--- src/rtl/assist_seq.sv ---
// Desired-drive sequencer: latches sensor operands on a tick, waits out the
// assist-current pipeline, then slews target_curr toward the captured result.
module assist_seq #(
    parameter int unsigned PIPE_LAT  = 4,
    parameter logic [11:0] SLEW_STEP = 12'h040
) (
    input  logic        clk,
    input  logic        rst_n,
    input  logic        tick,
    input  logic        brake_n,
    input  logic [11:0] avg_torque_in,
    input  logic [4:0]  cadence_vec_in,
    input  logic [12:0] incline_in,
    input  logic [1:0]  setting_in,
    output logic [11:0] avg_torque,
    output logic [4:0]  cadence_vec,
    output logic [12:0] incline,
    output logic [1:0]  setting,
    input  logic [11:0] dd_target_curr,
    output logic [11:0] target_curr,
    output logic        upd_done,
    output logic        busy
);

    typedef enum logic [1:0] {
        IDLE   = 2'd0,
        SETTLE = 2'd1,
        SLEW   = 2'd2
    } state_t;

    typedef struct packed {
        logic [11:0] torque;
        logic [4:0]  cadence;
        logic [12:0] incline;
        logic [1:0]  setting;
    } sample_t;

    localparam logic [3:0] LAT = 4'(PIPE_LAT);

    state_t      state, state_d;
    logic [3:0]  cnt, cnt_d;
    logic [11:0] cap, cap_d;
    logic [11:0] tgt, tgt_d;
    logic        pend, pend_d;
    logic        upd, upd_d;
    logic        busy_q, busy_d;
    sample_t     ops, ops_d;
    sample_t     shadow, shadow_d;
    sample_t     live;

    logic [12:0] ramp_sum;
    logic [11:0] ramp_val;

    assign live = {avg_torque_in, cadence_vec_in, incline_in, setting_in};

    // 13-bit sum keeps a step near full scale from wrapping past cap.
    assign ramp_sum = {1'b0, tgt} + {1'b0, SLEW_STEP};
    assign ramp_val = (ramp_sum > {1'b0, cap}) ? cap : ramp_sum[11:0];

    always_ff @(posedge clk or negedge rst_n) begin
        if (!rst_n) begin
            state <= IDLE;
        end else begin
            // NOTE: non-blocking so every register samples pre-edge values.
            state <= state_d;
        end
    end

    always_comb begin
        // NOTE: every target gets a default first so no path infers a latch.
        state_d  = state;
        cnt_d    = cnt;
        cap_d    = cap;
        tgt_d    = tgt;
        pend_d   = pend;
        upd_d    = 1'b0;
        ops_d    = ops;
        shadow_d = shadow;

        if (!brake_n) begin
            tgt_d   = '0;
            cap_d   = '0;
            pend_d  = 1'b0;
            state_d = IDLE;
        end else begin
            // A tick arriving mid-update is parked; the newest one wins.
            if (tick && state != IDLE) begin
                shadow_d = live;
                pend_d   = 1'b1;
            end

            case (state)
                IDLE: begin
                    if (tick) begin
                        ops_d   = live;
                        pend_d  = 1'b0;
                        cnt_d   = '0;
                        state_d = SETTLE;
                    end else if (pend) begin
                        ops_d   = shadow;
                        pend_d  = 1'b0;
                        cnt_d   = '0;
                        state_d = SETTLE;
                    end
                end

                SETTLE: begin
                    if (cnt == LAT) begin
                        cap_d   = dd_target_curr;
                        state_d = SLEW;
                    end else begin
                        cnt_d = cnt + 4'd1;
                    end
                end

                SLEW: begin
                    if (tgt > cap) begin
                        tgt_d = cap;
                    end else if (tgt < cap) begin
                        tgt_d = ramp_val;
                    end else begin
                        upd_d = 1'b1;
                        if (pend) begin
                            // Old pend is consumed; a same-cycle tick re-arms it.
                            ops_d   = shadow;
                            pend_d  = tick;
                            cnt_d   = '0;
                            state_d = SETTLE;
                        end else begin
                            state_d = IDLE;
                        end
                    end
                end

                default: state_d = IDLE;
            endcase
        end
    end

    assign busy_d = (state_d != IDLE);

    always_ff @(posedge clk or negedge rst_n) begin
        if (!rst_n) begin
            cnt    <= '0;
            cap    <= '0;
            tgt    <= '0;
            pend   <= 1'b0;
            upd    <= 1'b0;
            busy_q <= 1'b0;
            ops    <= '0;
            shadow <= '0;
        end else begin
            cnt    <= cnt_d;
            cap    <= cap_d;
            tgt    <= tgt_d;
            pend   <= pend_d;
            upd    <= upd_d;
            busy_q <= busy_d;
            ops    <= ops_d;
            shadow <= shadow_d;
        end
    end

    assign avg_torque  = ops.torque;
    assign cadence_vec = ops.cadence;
    assign incline     = ops.incline;
    assign setting     = ops.setting;
    assign target_curr = tgt;
    assign upd_done    = upd;
    assign busy        = busy_q;

endmodule

--- config.mk ---
export PLATFORM = asap7
export DESIGN_NAME = assist_seq
export DESIGN_NICKNAME = d
export VERILOG_FILES = /design/src/rtl/assist_seq.sv
export SDC_FILE = /design/constraint.sdc
export NUM_CORES = 1
export LEC_CHECK = 0
export BUFFER_PORTS_ARGS = -buffer_cell BUFx4_ASAP7_75t_R
export CORE_MARGIN = 0.75
export CORE_UTILIZATION = 45
export CORNER = BC
export CTS_CLUSTER_SIZE = 30
export DETAILED_ROUTE_END_ITERATION = 8
export PLACE_DENSITY = 0.7
export SYNTH_ARGS = -nofsm -noshare
export SYNTH_HDL_FRONTEND = slang
export SYNTH_SLANG_ARGS = --single-unit
--- constraint.sdc ---
# times in ps, capacitances in fF
create_clock -name clk -period 250 [get_ports clk]
set_input_delay 12.5 -clock clk [delete_from_list [all_inputs] [get_ports clk]]
set_output_delay 12.5 -clock clk [all_outputs]
set_load 10 [all_outputs]
# Yosys cells after proc, flatten, opt, wreduce, memory -nomap -nowiden
# Index checks and enable logic that the tools add are counted.
# classes
add_sub_neg,2
n_mul,0
div_mod_pow,0
magnitude_cmp,3
n_eq_ne,10
shift,0
n_mux,39
n_bitwise,0
n_reduce_logical,11
# ops
cell,count
32-bit two-way mux,4
12-bit two-way mux,8
32-bit case mux with 2 select lines,1
4-bit two-way mux,5
"12-bit by 7-bit adder with 13-bit output, second input constant",1
13-bit by 12-bit greater-than comparator with 1-bit output,1
12-bit greater-than comparator,1
12-bit < comparator,1
1-bit two-way mux,12
2-bit two-way mux,6
4-bit case mux with 3 select lines,1
"2-bit by 1-bit != test with 1-bit output, second input constant",3
"2-bit != test, second input constant",3
2-bit case mux with 3 select lines,1
2-bit AND reduction,3
2-bit nonzero test,3
5-bit AND reduction,1
"4-bit by 1-bit adder with 4-bit output, second input constant",1
"4-bit by 3-bit == test with 1-bit output, second input constant",1
4-bit AND reduction,1
"3-bit by 1-bit != test with 1-bit output, second input constant",1
3-bit nonzero test,1
"2-bit by 1-bit == test with 1-bit output, second input constant",1
"2-bit == test, second input constant",1
other kinds (3),3
# totals
reg_bits,97
latch_bits,0
ramBits,0
mem_bits_ro,0
out_inout_bits,46
wordCells,80
memories,0

# Logic depth before layout (Yosys ltp)
# Gate-level depths: netlist of the first run.
# depth
ltp_word,8
mapped_depth,11
mapped_depth_nobuf,8

# Worst setup path after synthesis of the first run
# No wires, ideal clock.
# synth_timing
kind,register -> register
startpoint,"reg tgt[9], in the netlist target_curr[9]"
endpoint,"reg tgt[2], in the netlist target_curr[2]"
arrival_time_ps,278.3
required_ps,235.2
path_slack_ps,-43.0
path_stages_with_launch,10
path_buffers,1
cell_sequence,DFFASRHQNx1 -> INVx1 -> XNOR2x2 -> AOI22x1 -> AND4x2 -> OAI21x1 -> AO221x2 -> BUFx6f -> NAND2x1 -> OA211x2
# synth_between
elab_chain_cells,7
elab_cells_between_ends,11
classes_between,add/sub: 1; order compare: 3; eq/ne: 1; mux: 5; reduce/logical: 1
# synth_rtl
item,line,rtl
"start, declared",43,"logic [11:0] tgt, tgt_d;"
"start signal, assigned",155,tgt <= tgt_d;
12-bit by 7-bit adder with 13-bit output,57,"assign ramp_sum = {1'b0, tgt} + {1'b0, SLEW_STEP};"
13-bit by 12-bit greater-than comparator with 1-bit output,58,"assign ramp_val = (ramp_sum > {1'b0, cap}) ? cap : ramp_sum[11:0];"
12-bit two-way mux,58,
12-bit two-way mux,119,end else if (tgt < cap) begin
12-bit two-way mux,117,if (tgt > cap) begin
12-bit two-way mux,92,case (state)
12-bit two-way mux,80,if (!brake_n) begin
# Parallel ways exist; a longest one is shown, timed or not. The select of a mux whose other input is x is not followed.
# A chain may end at the register's enable or synchronous reset.

# Final worst setup path of the first run
# layout_timing
startpoint,"reg tgt[6], in the netlist target_curr[6]"
endpoint,"reg tgt[7], in the netlist target_curr[7]"
# The elaborated chain is that of the path after synthesis.

==> reports/metrics.yaml, run 1 <==
run_status:
  status: "finished, violations left"
  violations: "setup timing"
timing:
  finalSetupViolCount: 44
  finalWorstSetupSlack_ps: -15.75
  tns_ps: -412.7
  period_minus_slack_ps: 265.8
  worstMarginPinSlew_ps: 227.0
  finalHoldViolations: 0
  fmax_mhz: 3763
  slew_headroom_pct: 29.05
  rsz0062_at_grt: "true"
  slew_violations: 0
  fin_skew_ps: 3.424
  min_period_over_period_pct: 106.3
worst_setup_path:
  critPathMaxStageDelay_ps: 52
  worstPathRequired_ps: 288
  worst_setup_path_start_kind: "register"
  path_max_fanout: 6
  slowest_stage: "DFFASRHQNx1"
  crit_type: "reg -> reg"
  path_buf_inv: 1
  crit_chain: "OR4x2, XNOR2x1, AOI22x1, AND4x2, OAI21x1, BUFx3, AO221x2, OAI22x1, AO21x1"
  arrival_ps: 304
  cp-end-kind: "register"
  cpLargestDelayFamily: "compound AO/OA/AOI/OAI gates"
routing:
  wl_m2_um: 604
  ant_nets: 0
  drt-total-wl_mm: 1.718
  drt-pass1-iter-count: 4
  wl_per_cell_um: 1.775
  wl_m4_um: 186
  vias: 6394
  wl_m3_um: 871
  drt_iter0_markers: 111
  viasPerCell: 6.605
  drc_errors: 0
floorplanning:
  ios: 94
  std_cell_rows: 48
  die-area_um2: 213.9
  coreArea_um2: 169.4
  start_util_pct: 45.78
  die_w_um: 14.63
  die_h_um: 14.63
yosys:
  synth.yosys.seq_area_share_pct: 47.42
  synth_area_um2: 77.54
  netlist_instances: 552
  ys_ff_latch: 97
  yosys_warnings: 1
  avgSynthCellArea_um2: 0.1405
  synth_cell_types: 37
clock_tree:
  cts_tree: "done"
  numCtsBuffers: 9
  cts-root-buf: "BUFx4"
  clk_pin_slew_ps: 23
  clk_latency_ps: 49
  clockBufferDepth: 2
  cts.sinks: 97
  htree_num_levels: 3
power:
  p_leak_nw: 58.44
  vdd_drop_max_uv: 5693
  power_density_mw_per_mm2: 17110
  power_mw: 1.819
placement:
  io_buffers: 93
  placed_area_um2: 95.38
  gp_congestion: 0.5866
  pre_cts_ws_ps: -16.20
  place_hpwl_mm: 1.123
finish:
  syn_to_final_growth_pct: 37.16
  antenna-diode-count: 0
  final_core_util_pct: 62.79
  fill_cells: 868
  post_route_cells_drive_above_1_share_pct: 40.14
  layout_commonest_cell: "BUFx4"
  nets: 915
  fin_area_um2: 106.3
  final_cell_mix: "BUFx4 (102), INVx1 (97), DFFASRHQNx1 (97), TIEHIx1 (97), BUFx2 (95)"
hold_path:
  hold_class: "in -> reg"
global_route:
  grt-ovfl-total: 0
  grtUsageTotal_pct: 10.20
  grt_pass1_vias: 6148
  grt_max_degree: 98
  grt_first_pass_wirelength_mm: 2.840
run:
  maxCapViolCount: 0
sequential cells by signal, indices dropped and copies added (netlist names):
register     count
avg_torque      12
cnt              4
state            2
pend             1
target_curr     12
busy             1
incline         13
setting          2
shadow          32
upd_done         1
cap             12
cadence_vec      5
per-layer routing:
metal  part of all wire, %  GRT usage [%]  vias up
M7                       0              0        -
M6                       0              0        0
M5                     3.2          3.140        0
M4                      11          2.523       71
M3                      51          21.10      444
M2                      35          23.17     3486
M1                       -              -     2393
worst paths after layout:
path / startpoint / endpoint / slack, ps / cells after the start
worst max register to register: target_curr[6] / target_curr[7] / -16 / 9
worst min register to register: avg_torque[8] / avg_torque[8] / 39 / 1
worst min-delay path: setting_in[0] / shadow[0] / 2 / 5
min in group asynchronous: rst_n / cadence_vec[2] / 3 / 3
worst max-delay path: target_curr[6] / target_curr[7] / -16 / 9
max in group asynchronous: rst_n / upd_done / 180 / 3
Yosys cell counts (all sizes together):
library cell	number	share of area, %
XNOR2	13	2.7
OR5	1	0.15
BUF	33	3.3
AND5	2	0.30
NOR2	38	4.3
DFFASRHQN	97	47
OAI21	3	0.45
AOI21	34	5.1
AOI22	2	0.38
OR4	6	0.81
NAND3	2	0.41
OR2	3	0.34
OR3	40	4.5
AOI211	1	0.23
TIEHI	1	0.056
OA21	9	1.2
AND3	13	1.5
AND4	8	1.1
NAND2	21	2.4
XOR2	3	0.62
AO21	44	5.0
AO32	3	0.45
INV	99	5.6
OA211	44	6.6
OAI22	1	0.19
AND2	8	0.90
AO22	16	2.7
NOR3	3	0.62
MAJ	1	0.17
AO221	3	0.58
layout make-up:
cell class	instances	area (µm²)	area share, %
well taps	96	2.799	2.632
inverters	99	4.359	4.099
repair buffers	240	21.68	20.39
clock inverters	2	0.1895	0.1782
clock buffers	14	1.808	1.700
flip-flops and latches	97	36.77	34.58
multi-input cells	323	34.50	32.44
tie cells	97	4.243	3.990
logic make-up (layout without fill, tap and decap cells):
| logic type | after synthesis | count (layout) | share of synthesized area (%) |
|---|---|---|---|
| XOR/XNOR | 16 | 16 | 3.328 |
| AO/OA/AOI/OAI | 160 | 161 | 22.87 |
| AND/OR/NAND/NOR | 145 | 145 | 17.24 |
| buffers and inverters | 132 | 355 | 8.913 |
| other | 1 | 97 | 0.05641 |
| adder cells (fa/ha/maj) | 1 | 1 | 0.1692 |
| flip-flops | 97 | 97 | 47.42 |
stage by stage:
| step | hold WS, ps | instances |
|---|---|---|
| floorplan | -4.404 | 648 |
| global placement | 33.35 | 845 |
| detailed placement | 33.60 | 845 |
| CTS | 1.053 | 963 |
| global route | 0.3333 | 968 |
| finish | 2.037 | 968 |
what timing repair did:
action                                  4_1_cts  5_1_grt
hold buffers                                 90        4
pin swaps                                    14        9
gates cloned                                  6        0
gates resized for setup                      21        6
hold endpoints to repair                     89        4
endpoints found under the setup margin       44       48
setup buffers                                 6        1
worst reg2reg max path: cells and delay by family, from the launching register on:
family                    cells  stage delay (ps)
AOI/OAI and AO/OA             5               86
and+or+nand+nor               2               76
xor gates and xnor gates      1               22
DFF                           1               52
buffers and inverters         1               19
power by group:
group	internal [mW]	switching, mW
clock	0.187	0.201
combinational	0.294	0.383
sequential	0.648	0.106
total	1.13	0.690
(Power assumes the default switching activity.)
==> inputs of run 2 (changes only) <==
==> constraint.sdc (replaced) <==
# times in ps, capacitances in fF
create_clock -name clk -period 250 [get_ports clk]
set_input_delay 50 -clock clk [delete_from_list [all_inputs] [get_ports clk]]
set_output_delay 50 -clock clk [all_outputs]
set_load 10 [all_outputs]
==> reports/metrics.yaml, run 2 (synthesis results as in run 1) <==
floorplanning:
  die_h_um: 14.63  # unchanged
  die-area_um2: 213.9  # unchanged
  die_w_um: 14.63  # unchanged
  start_util_pct: 45.78  # unchanged
  ios: 94  # unchanged
  std_cell_rows: 48  # unchanged
  coreArea_um2: 169.4  # unchanged
clock_tree:
  clk_latency_ps: 49  # about the same
  cts.sinks: 97  # unchanged
  cts-root-buf: "BUFx4"
  numCtsBuffers: 9  # unchanged
  htree_num_levels: 3  # unchanged
  clockBufferDepth: 2  # unchanged
  clk_pin_slew_ps: 22  # about the same
  cts_tree: "done"
routing:
  wl_m4_um: 179  # -3.8%
  vias: 6048  # -5.4%
  wl_per_cell_um: 1.937  # +9.2%
  drt_iter0_markers: 158  # +42%
  wl_m2_um: 617  # +2.2%
  wl_m3_um: 851  # -2.3%
  drc_errors: 0  # unchanged
  viasPerCell: 6.881  # +4.2%
  drt-pass1-iter-count: 4  # unchanged
  ant_nets: 0  # unchanged
  drt-total-wl_mm: 1.703  # -0.87%
power:
  vdd_drop_max_uv: 4773  # -16%
  power_mw: 1.746  # -4.0%
  power_density_mw_per_mm2: 17470  # +2.1%
  p_leak_nw: 54.84  # -6.2%
timing:
  fin_skew_ps: 3.398  # -0.02662 ps
  fmax_mhz: 3780  # +0.45%
  rsz0062_at_grt: "true"
  worstMarginPinSlew_ps: 109.9  # -117.2 ps
  finalSetupViolCount: 44  # unchanged
  slew_violations: 0  # unchanged
  finalWorstSetupSlack_ps: -14.57  # +1.184 ps
  period_minus_slack_ps: 264.6  # -1.184 ps
  finalHoldViolations: 0  # unchanged
  hold_slack_ps: 14.99  # +12.95 ps
  min_period_over_period_pct: 105.8  # -0.47 points
  slew_headroom_pct: 65.66  # +37 points
finish:
  layout_commonest_cell: "BUFx4"
  largest_reg_flops: 32  # unchanged
  final_core_util_pct: 59.01  # -3.8 points
  fin_area_um2: 99.95  # -6.0%
  nets: 826  # -9.7%
  final_cell_mix: "BUFx4 (102), INVx1 (97), DFFASRHQNx1 (97), TIEHIx1 (97)"
  antenna-diode-count: 0  # unchanged
  regMostFlops: "shadow"
  post_route_cells_drive_above_1_share_pct: 33.33  # -6.8 points
  syn_to_final_growth_pct: 28.90
worst_setup_path:
  r2r_slack_ps: -15  # about the same
  worstPathRequired_ps: 286  # about the same
  crit_type: "reg -> reg"
  cp-end-kind: "register"
  cpLargestDelayFamily: "compound AO/OA/AOI/OAI gates"
  path_max_fanout: 6  # unchanged
  arrival_ps: 301  # -3 ps
  worst_setup_path_start_kind: "register"
  critPathMaxStageDelay_ps: 49  # -3 ps
  slowest_stage: "DFFASRHQNx1"
  crit_chain: "BUFx3, OR3x1, XNOR2x2, AOI22x1, OR3x1, OA211x2, AO221x2, NAND2x1, OA211x2"
  path_buf_inv: 1  # unchanged
run_status:
  violations: "setup timing"
  status: "finished, violations left"
global_route:
  grt_pass1_vias: 5608  # -8.8%
  grt-ovfl-total: 0  # unchanged
  grtUsageTotal_pct: 9.950  # -0.25 points
  grt_max_degree: 56  # -43%
  grt_first_pass_wirelength_mm: 2.726  # -4.0%
placement:
  io_buffers: 93  # unchanged
  placed_area_um2: 95.56  # +0.18%
  pre_cts_ws_ps: -14.67  # +1.527 ps
  gp_congestion: 0.5865  # about the same
  place_hpwl_mm: 1.142  # +1.7%
run:
  maxCapViolCount: 0  # unchanged
hold_path:
  hold_class: "in -> async"
==> run 2: changes by cell type in the layout (fill, tap and decap cells not counted), sizes merged <==
cell	before	now
INV	101	102
BUF	254	164
==> run 2: power breakdown <==
| part | leakage (nW) | internal, mW | switching, mW | total, mW |
|---|---|---|---|---|
| sequential | 10.9 | 0.648 | 0.107 | 0.754 |
| combinational | 42.7 | 0.275 | 0.376 | 0.652 |
| clock | 1.27 | 0.138 | 0.202 | 0.340 |
==> run 2: area by class of cell <==
class                      instances  area, µm²
inverter                          99      4.359
tap                               96      2.799
clock buffer                      13      1.371
multi-input combinational        323      34.50
fill                             883      69.42
sequential                        97      36.77
timing repair buffer             151      15.62
tie                               97      4.243
clock inverter                     3     0.2916
==> run 2: worst paths after layout <==
check | startpoint | end | cells after the start
worst max-delay path | target_curr[7] | target_curr[5] | 9
worst min-delay path | rst_n | shadow[18] | 1
worst max register to register | target_curr[7] | target_curr[5] | 9
worst min register to register | incline[9] | incline[9] | 1
max in group asynchronous | rst_n | cap[6] | 2
min in group clk | dd_target_curr[9] | cap[9] | 2
==> run 2: what timing repair did <==
action | 4_1_cts | 5_1_grt
pin swaps | 12 | 4
gates resized for setup | 28 | 2
setup endpoints to repair | 44 | 46
hold buffers | 0 | 0
setup buffers | 10 | 1
gates cloned | 7 | 0
==> run 2: per-stage QoR <==
stage                     setup TNS, ps  cells
after global placement           -150.6    845
after CTS                        -312.9    878
after floorplan                  -214.5    648
final                            -491.4    879
after global routing             -672.5    879
after detailed placement         -253.1    845
==> run 2: metal layers <==
layer,vias up,GRT usage [%],share of wire (%)
M1,2214,-,-
M2,3349,23.00,36
M3,411,20.28,50
M4,74,2.355,11
M5,0,3.140,3.2
M6,0,0,0
M7,-,0,0
==> run 2: worst register-to-register path: stages, from the launching register on <==
cell and delay [ps]:
DFFASRHQNx1 49, BUFx3 18, OR3x1 23, XNOR2x2 25
AOI22x1 12, OR3x1 22, OA211x2 30, AO221x2 39
NAND2x1 13, OA211x2 21
==> inputs of run 3 (changes only) <==
--- a/config.mk
+++ b/config.mk
@@ -5,13 +5,16 @@
 export SDC_FILE = /design/constraint.sdc
 export NUM_CORES = 1
 export LEC_CHECK = 0
+export ABC_AREA = 1
 export BUFFER_PORTS_ARGS = -buffer_cell BUFx4_ASAP7_75t_R
+export CORE_ASPECT_RATIO = 1.25
 export CORE_MARGIN = 0.75
 export CORE_UTILIZATION = 45
 export CORNER = BC
 export CTS_CLUSTER_SIZE = 30
 export DETAILED_ROUTE_END_ITERATION = 8
-export PLACE_DENSITY = 0.7
+export GPL_TIMING_DRIVEN = 0
+export PLACE_DENSITY = 0.69
 export SYNTH_ARGS = -nofsm -noshare
 export SYNTH_HDL_FRONTEND = slang
 export SYNTH_SLANG_ARGS = --single-unit
==> reports/metrics.yaml, run 3 <==
run_status:
  status: "finished, violations left"
  violations: "setup timing"
yosys:
  ys_top_cells_by_area: "DFFASRHQNx1 (44%), OAI21x1 (9.2%), AO21x1 (7.1%)"
  netlist_instances: 614  # +11%
  ys_ff_latch: 97  # unchanged
  ys_top_cells_by_count: "INVx1 (107), DFFASRHQNx1 (97), AO21x1 (68)"
  yosys_warnings: 1  # unchanged
  synth.yosys.seq_area_share_pct: 44.06  # -3.4 points
  synth_cell_types: 35  # -5.4%
  yosys.area.top_type_share_pct: 44.06  # -3.4 points
  synth_largest_area_cell: "DFFASRHQNx1"
  synth.most_common_cell: "INVx1"
  avgSynthCellArea_um2: 0.1359  # -3.2%
  synth_area_um2: 83.46  # +7.6%
  ys_dominant_reg_cell: "DFFASRHQNx1"
  async_flop_share_pct: 100.0  # unchanged
worst_setup_path:
  arrival_ps: 292  # -9 ps
  critPathMaxStageDelay_ps: 45  # -5 ps
  slowest_stage: "DFFASRHQNx1"
  worst_setup_path_start_kind: "register"
  crit_type: "reg -> reg"
  worstPathRequired_ps: 287  # about the same
  crit_chain: "BUFx6f, BUFx6f, INVx4, NAND2x2, NAND2x2, BUFx3, AOI21x1, OAI21x1, NOR2x2, NAND2x2, NOR2x2, AOI21x1, BUFx6f, OAI21x1, OAI21x1"
  path_max_fanout: 5  # -1
  cp-end-kind: "register"
power:
  vdd_drop_max_uv: 5248  # +9.9%
  seq_power_share_pct: 39.6  # -3.6 points
  switching_share_pct: 40.47  # +1.2 points
  internal_power_mw: 1.104  # +4.1%
  power_density_mw_per_mm2: 17440  # -0.21%
  combPwrFrac_pct: 39.3  # +2.0 points
  p_leak_nw: 56.94  # +3.8%
  switching_power_uw: 750.5  # +9.4%
  power_mw: 1.854  # +6.2%
  pwr-share-clk_pct: 21.1  # +1.6 points
timing:
  finalWorstSetupSlack_ps: -5.354  # +9.216 ps
  period_minus_slack_ps: 255.4  # -9.216 ps
  fmax_mhz: 3916  # +3.6%
  finalHoldViolations: 0  # unchanged
  fin_skew_ps: 4.221  # +0.8239 ps
  rsz0062_at_grt: "true"
  min_period_over_period_pct: 102.1  # -3.7 points
  worstMarginPinSlew_ps: 236.0  # +126.2 ps
  slew_violations: 0  # unchanged
  slew_headroom_pct: 26.24  # -39 points
  finalSetupViolCount: 11  # -75%
placement:
  gp_congestion: 0.5528  # -5.7%
  place_hpwl_mm: 1.258  # +10%
  io_buffers: 93  # unchanged
  placed_area_um2: 100.6  # +5.3%
finish:
  post_route_cells_drive_above_1_share_pct: 26.62  # -6.7 points
  fill_cells: 1025  # +16%
  fin_area_um2: 106.3  # +6.4%
  layout_commonest_cell: "INVx1"
  largest_reg_flops: 32  # unchanged
  antenna-diode-count: 0  # unchanged
  nets: 892  # +8.0%
  regMostFlops: "shadow"
  final_cell_mix: "INVx1 (105), BUFx4 (102), DFFASRHQNx1 (97), TIEHIx1 (97), AO21x1 (68)"
  syn_to_final_growth_pct: 27.43
clock_tree:
  clk_latency_ps: 50  # about the same
  cts_hold_buf: 0  # unchanged
  clk_pin_slew_ps: 22  # about the same
  numCtsBuffers: 9  # unchanged
  cts.sinks: 97  # unchanged
  htree_num_levels: 3  # unchanged
  clockBufferDepth: 2  # unchanged
  cts_tree: "done"
  cts-root-buf: "BUFx4"
floorplanning:
  start_util_pct: 45.43  # -0.35 points
  ios: 94  # unchanged
  std_cell_rows: 56  # +17%
  die_h_um: 16.73  # +14%
  die_w_um: 13.68  # -6.5%
  coreArea_um2: 183.7  # +8.5%
  die-area_um2: 228.8  # +7.0%
routing:
  wl_per_cell_um: 1.759  # -9.2%
  viasPerCell: 6.217  # -9.6%
  drt_iter0_markers: 97  # -39%
  drt-pass1-iter-count: 3  # -1
  drt-total-wl_mm: 1.690  # -0.76%
  vias: 5975  # -1.2%
  ant_nets: 0  # unchanged
  drc_errors: 0  # unchanged
global_route:
  grt-ovfl-total: 0  # unchanged
  grtUsageTotal_pct: 9.180  # -0.77 points
  grt_first_pass_wirelength_mm: 2.733  # +0.26%
  grt_pass1_vias: 5793  # +3.3%
  grt_max_degree: 98  # +75%
hold_path:
  hold_class: "in -> reg"
run:
  maxCapViolCount: 0  # unchanged
[run 3: path summary, 6_finish.rpt]
| kind | start | endpoint | slack [ps] | depth (start not counted) |
|---|---|---|---|---|
| min in group asynchronous | rst_n | avg_torque[7] | 18 | 1 |
| max reg2reg | target_curr[6] | target_curr[7] | -5 | 15 |
| min reg2reg | cadence_vec[1] | cadence_vec[1] | 38 | 1 |
| min | dd_target_curr[6] | cap[6] | 16 | 2 |
| max in group asynchronous | rst_n | incline[10] | 164 | 1 |
| max | target_curr[6] | target_curr[7] | -5 | 15 |
[run 3: metal layers]
layer  GRT usage [%]  routed length (µm)  up-vias
M2             19.64                 610     3318
M3             20.24                 915      289
M7                 0                   0        -
M5             2.626                  52        0
M1                 -                   -     2306
M4             2.089                 112       62
M6                 0                   0        0
[run 3: final cells by class]
cell class	count	area (µm²)	area share (%)
sequential	97	36.77	34.58
timing repair buffer	123	12.47	11.72
multi-input combinational	374	39.38	37.03
buffer	28	2.799	2.632
inverter	114	5.205	4.894
tap	112	3.266	3.071
clock inverter	3	0.5249	0.4936
clock buffer	13	1.691	1.590
tie	97	4.243	3.990
[run 3: metrics by stage]
stage	setup TNS (ps)	worst slack [ps]	std cells	util (%)	hold WS (ps)
2_1_floorplan	-283.9	-8.421	710	-	33.10
3_3_place_gp	-952.8	-29.56	915	54.75	37.92
3_5_place_dp	-1051	-31.03	915	54.75	38.20
4_1_cts	-27.29	-3.303	946	56.85	14.53
5_1_grt	-140.6	-15.54	961	57.89	9.603
6_report	-45.59	-5.354	961	57.89	15.71
[run 3: cell families after synthesis]
logic type / synth area share, %
and+or+nand+nor: 22.03
other: 0.05241
buffers and inverters: 9.224
xor gates and xnor gates: 2.883
AOI/OAI and AO/OA: 21.12
DFF: 44.06
adders and majority gates: 0.6289
[run 3: repair_timing]
action	4_1_cts	5_1_grt
cloned	1	1
pin swaps	11	18
resized for setup	3	8
setup buffers	14	14
endpoints found under the setup margin	44	39
[run 3: critical path: cells and delay by family, from the launching register on]
kind                   cells  cell delay (ps)
flip-flops                 1               45
buffers and inverters      5               72
AO/OA/AOI/OAI              5               65
AND/OR/NAND/NOR            5               56
[run 3: power groups by stage]
stage / Sequential, mW / Combinational (mW) / Clock [mW]
4_1_cts: 0.736 / 0.724 / 0.397
3_5_place_dp: 0.751 / 0.714 / 0
5_1_grt: 0.744 / 0.757 / 0.415
3_3_place_gp: 0.746 / 0.706 / 0
2_1_floorplan: 0.737 / 0.540 / 0
6_report: 0.735 / 0.729 / 0.391
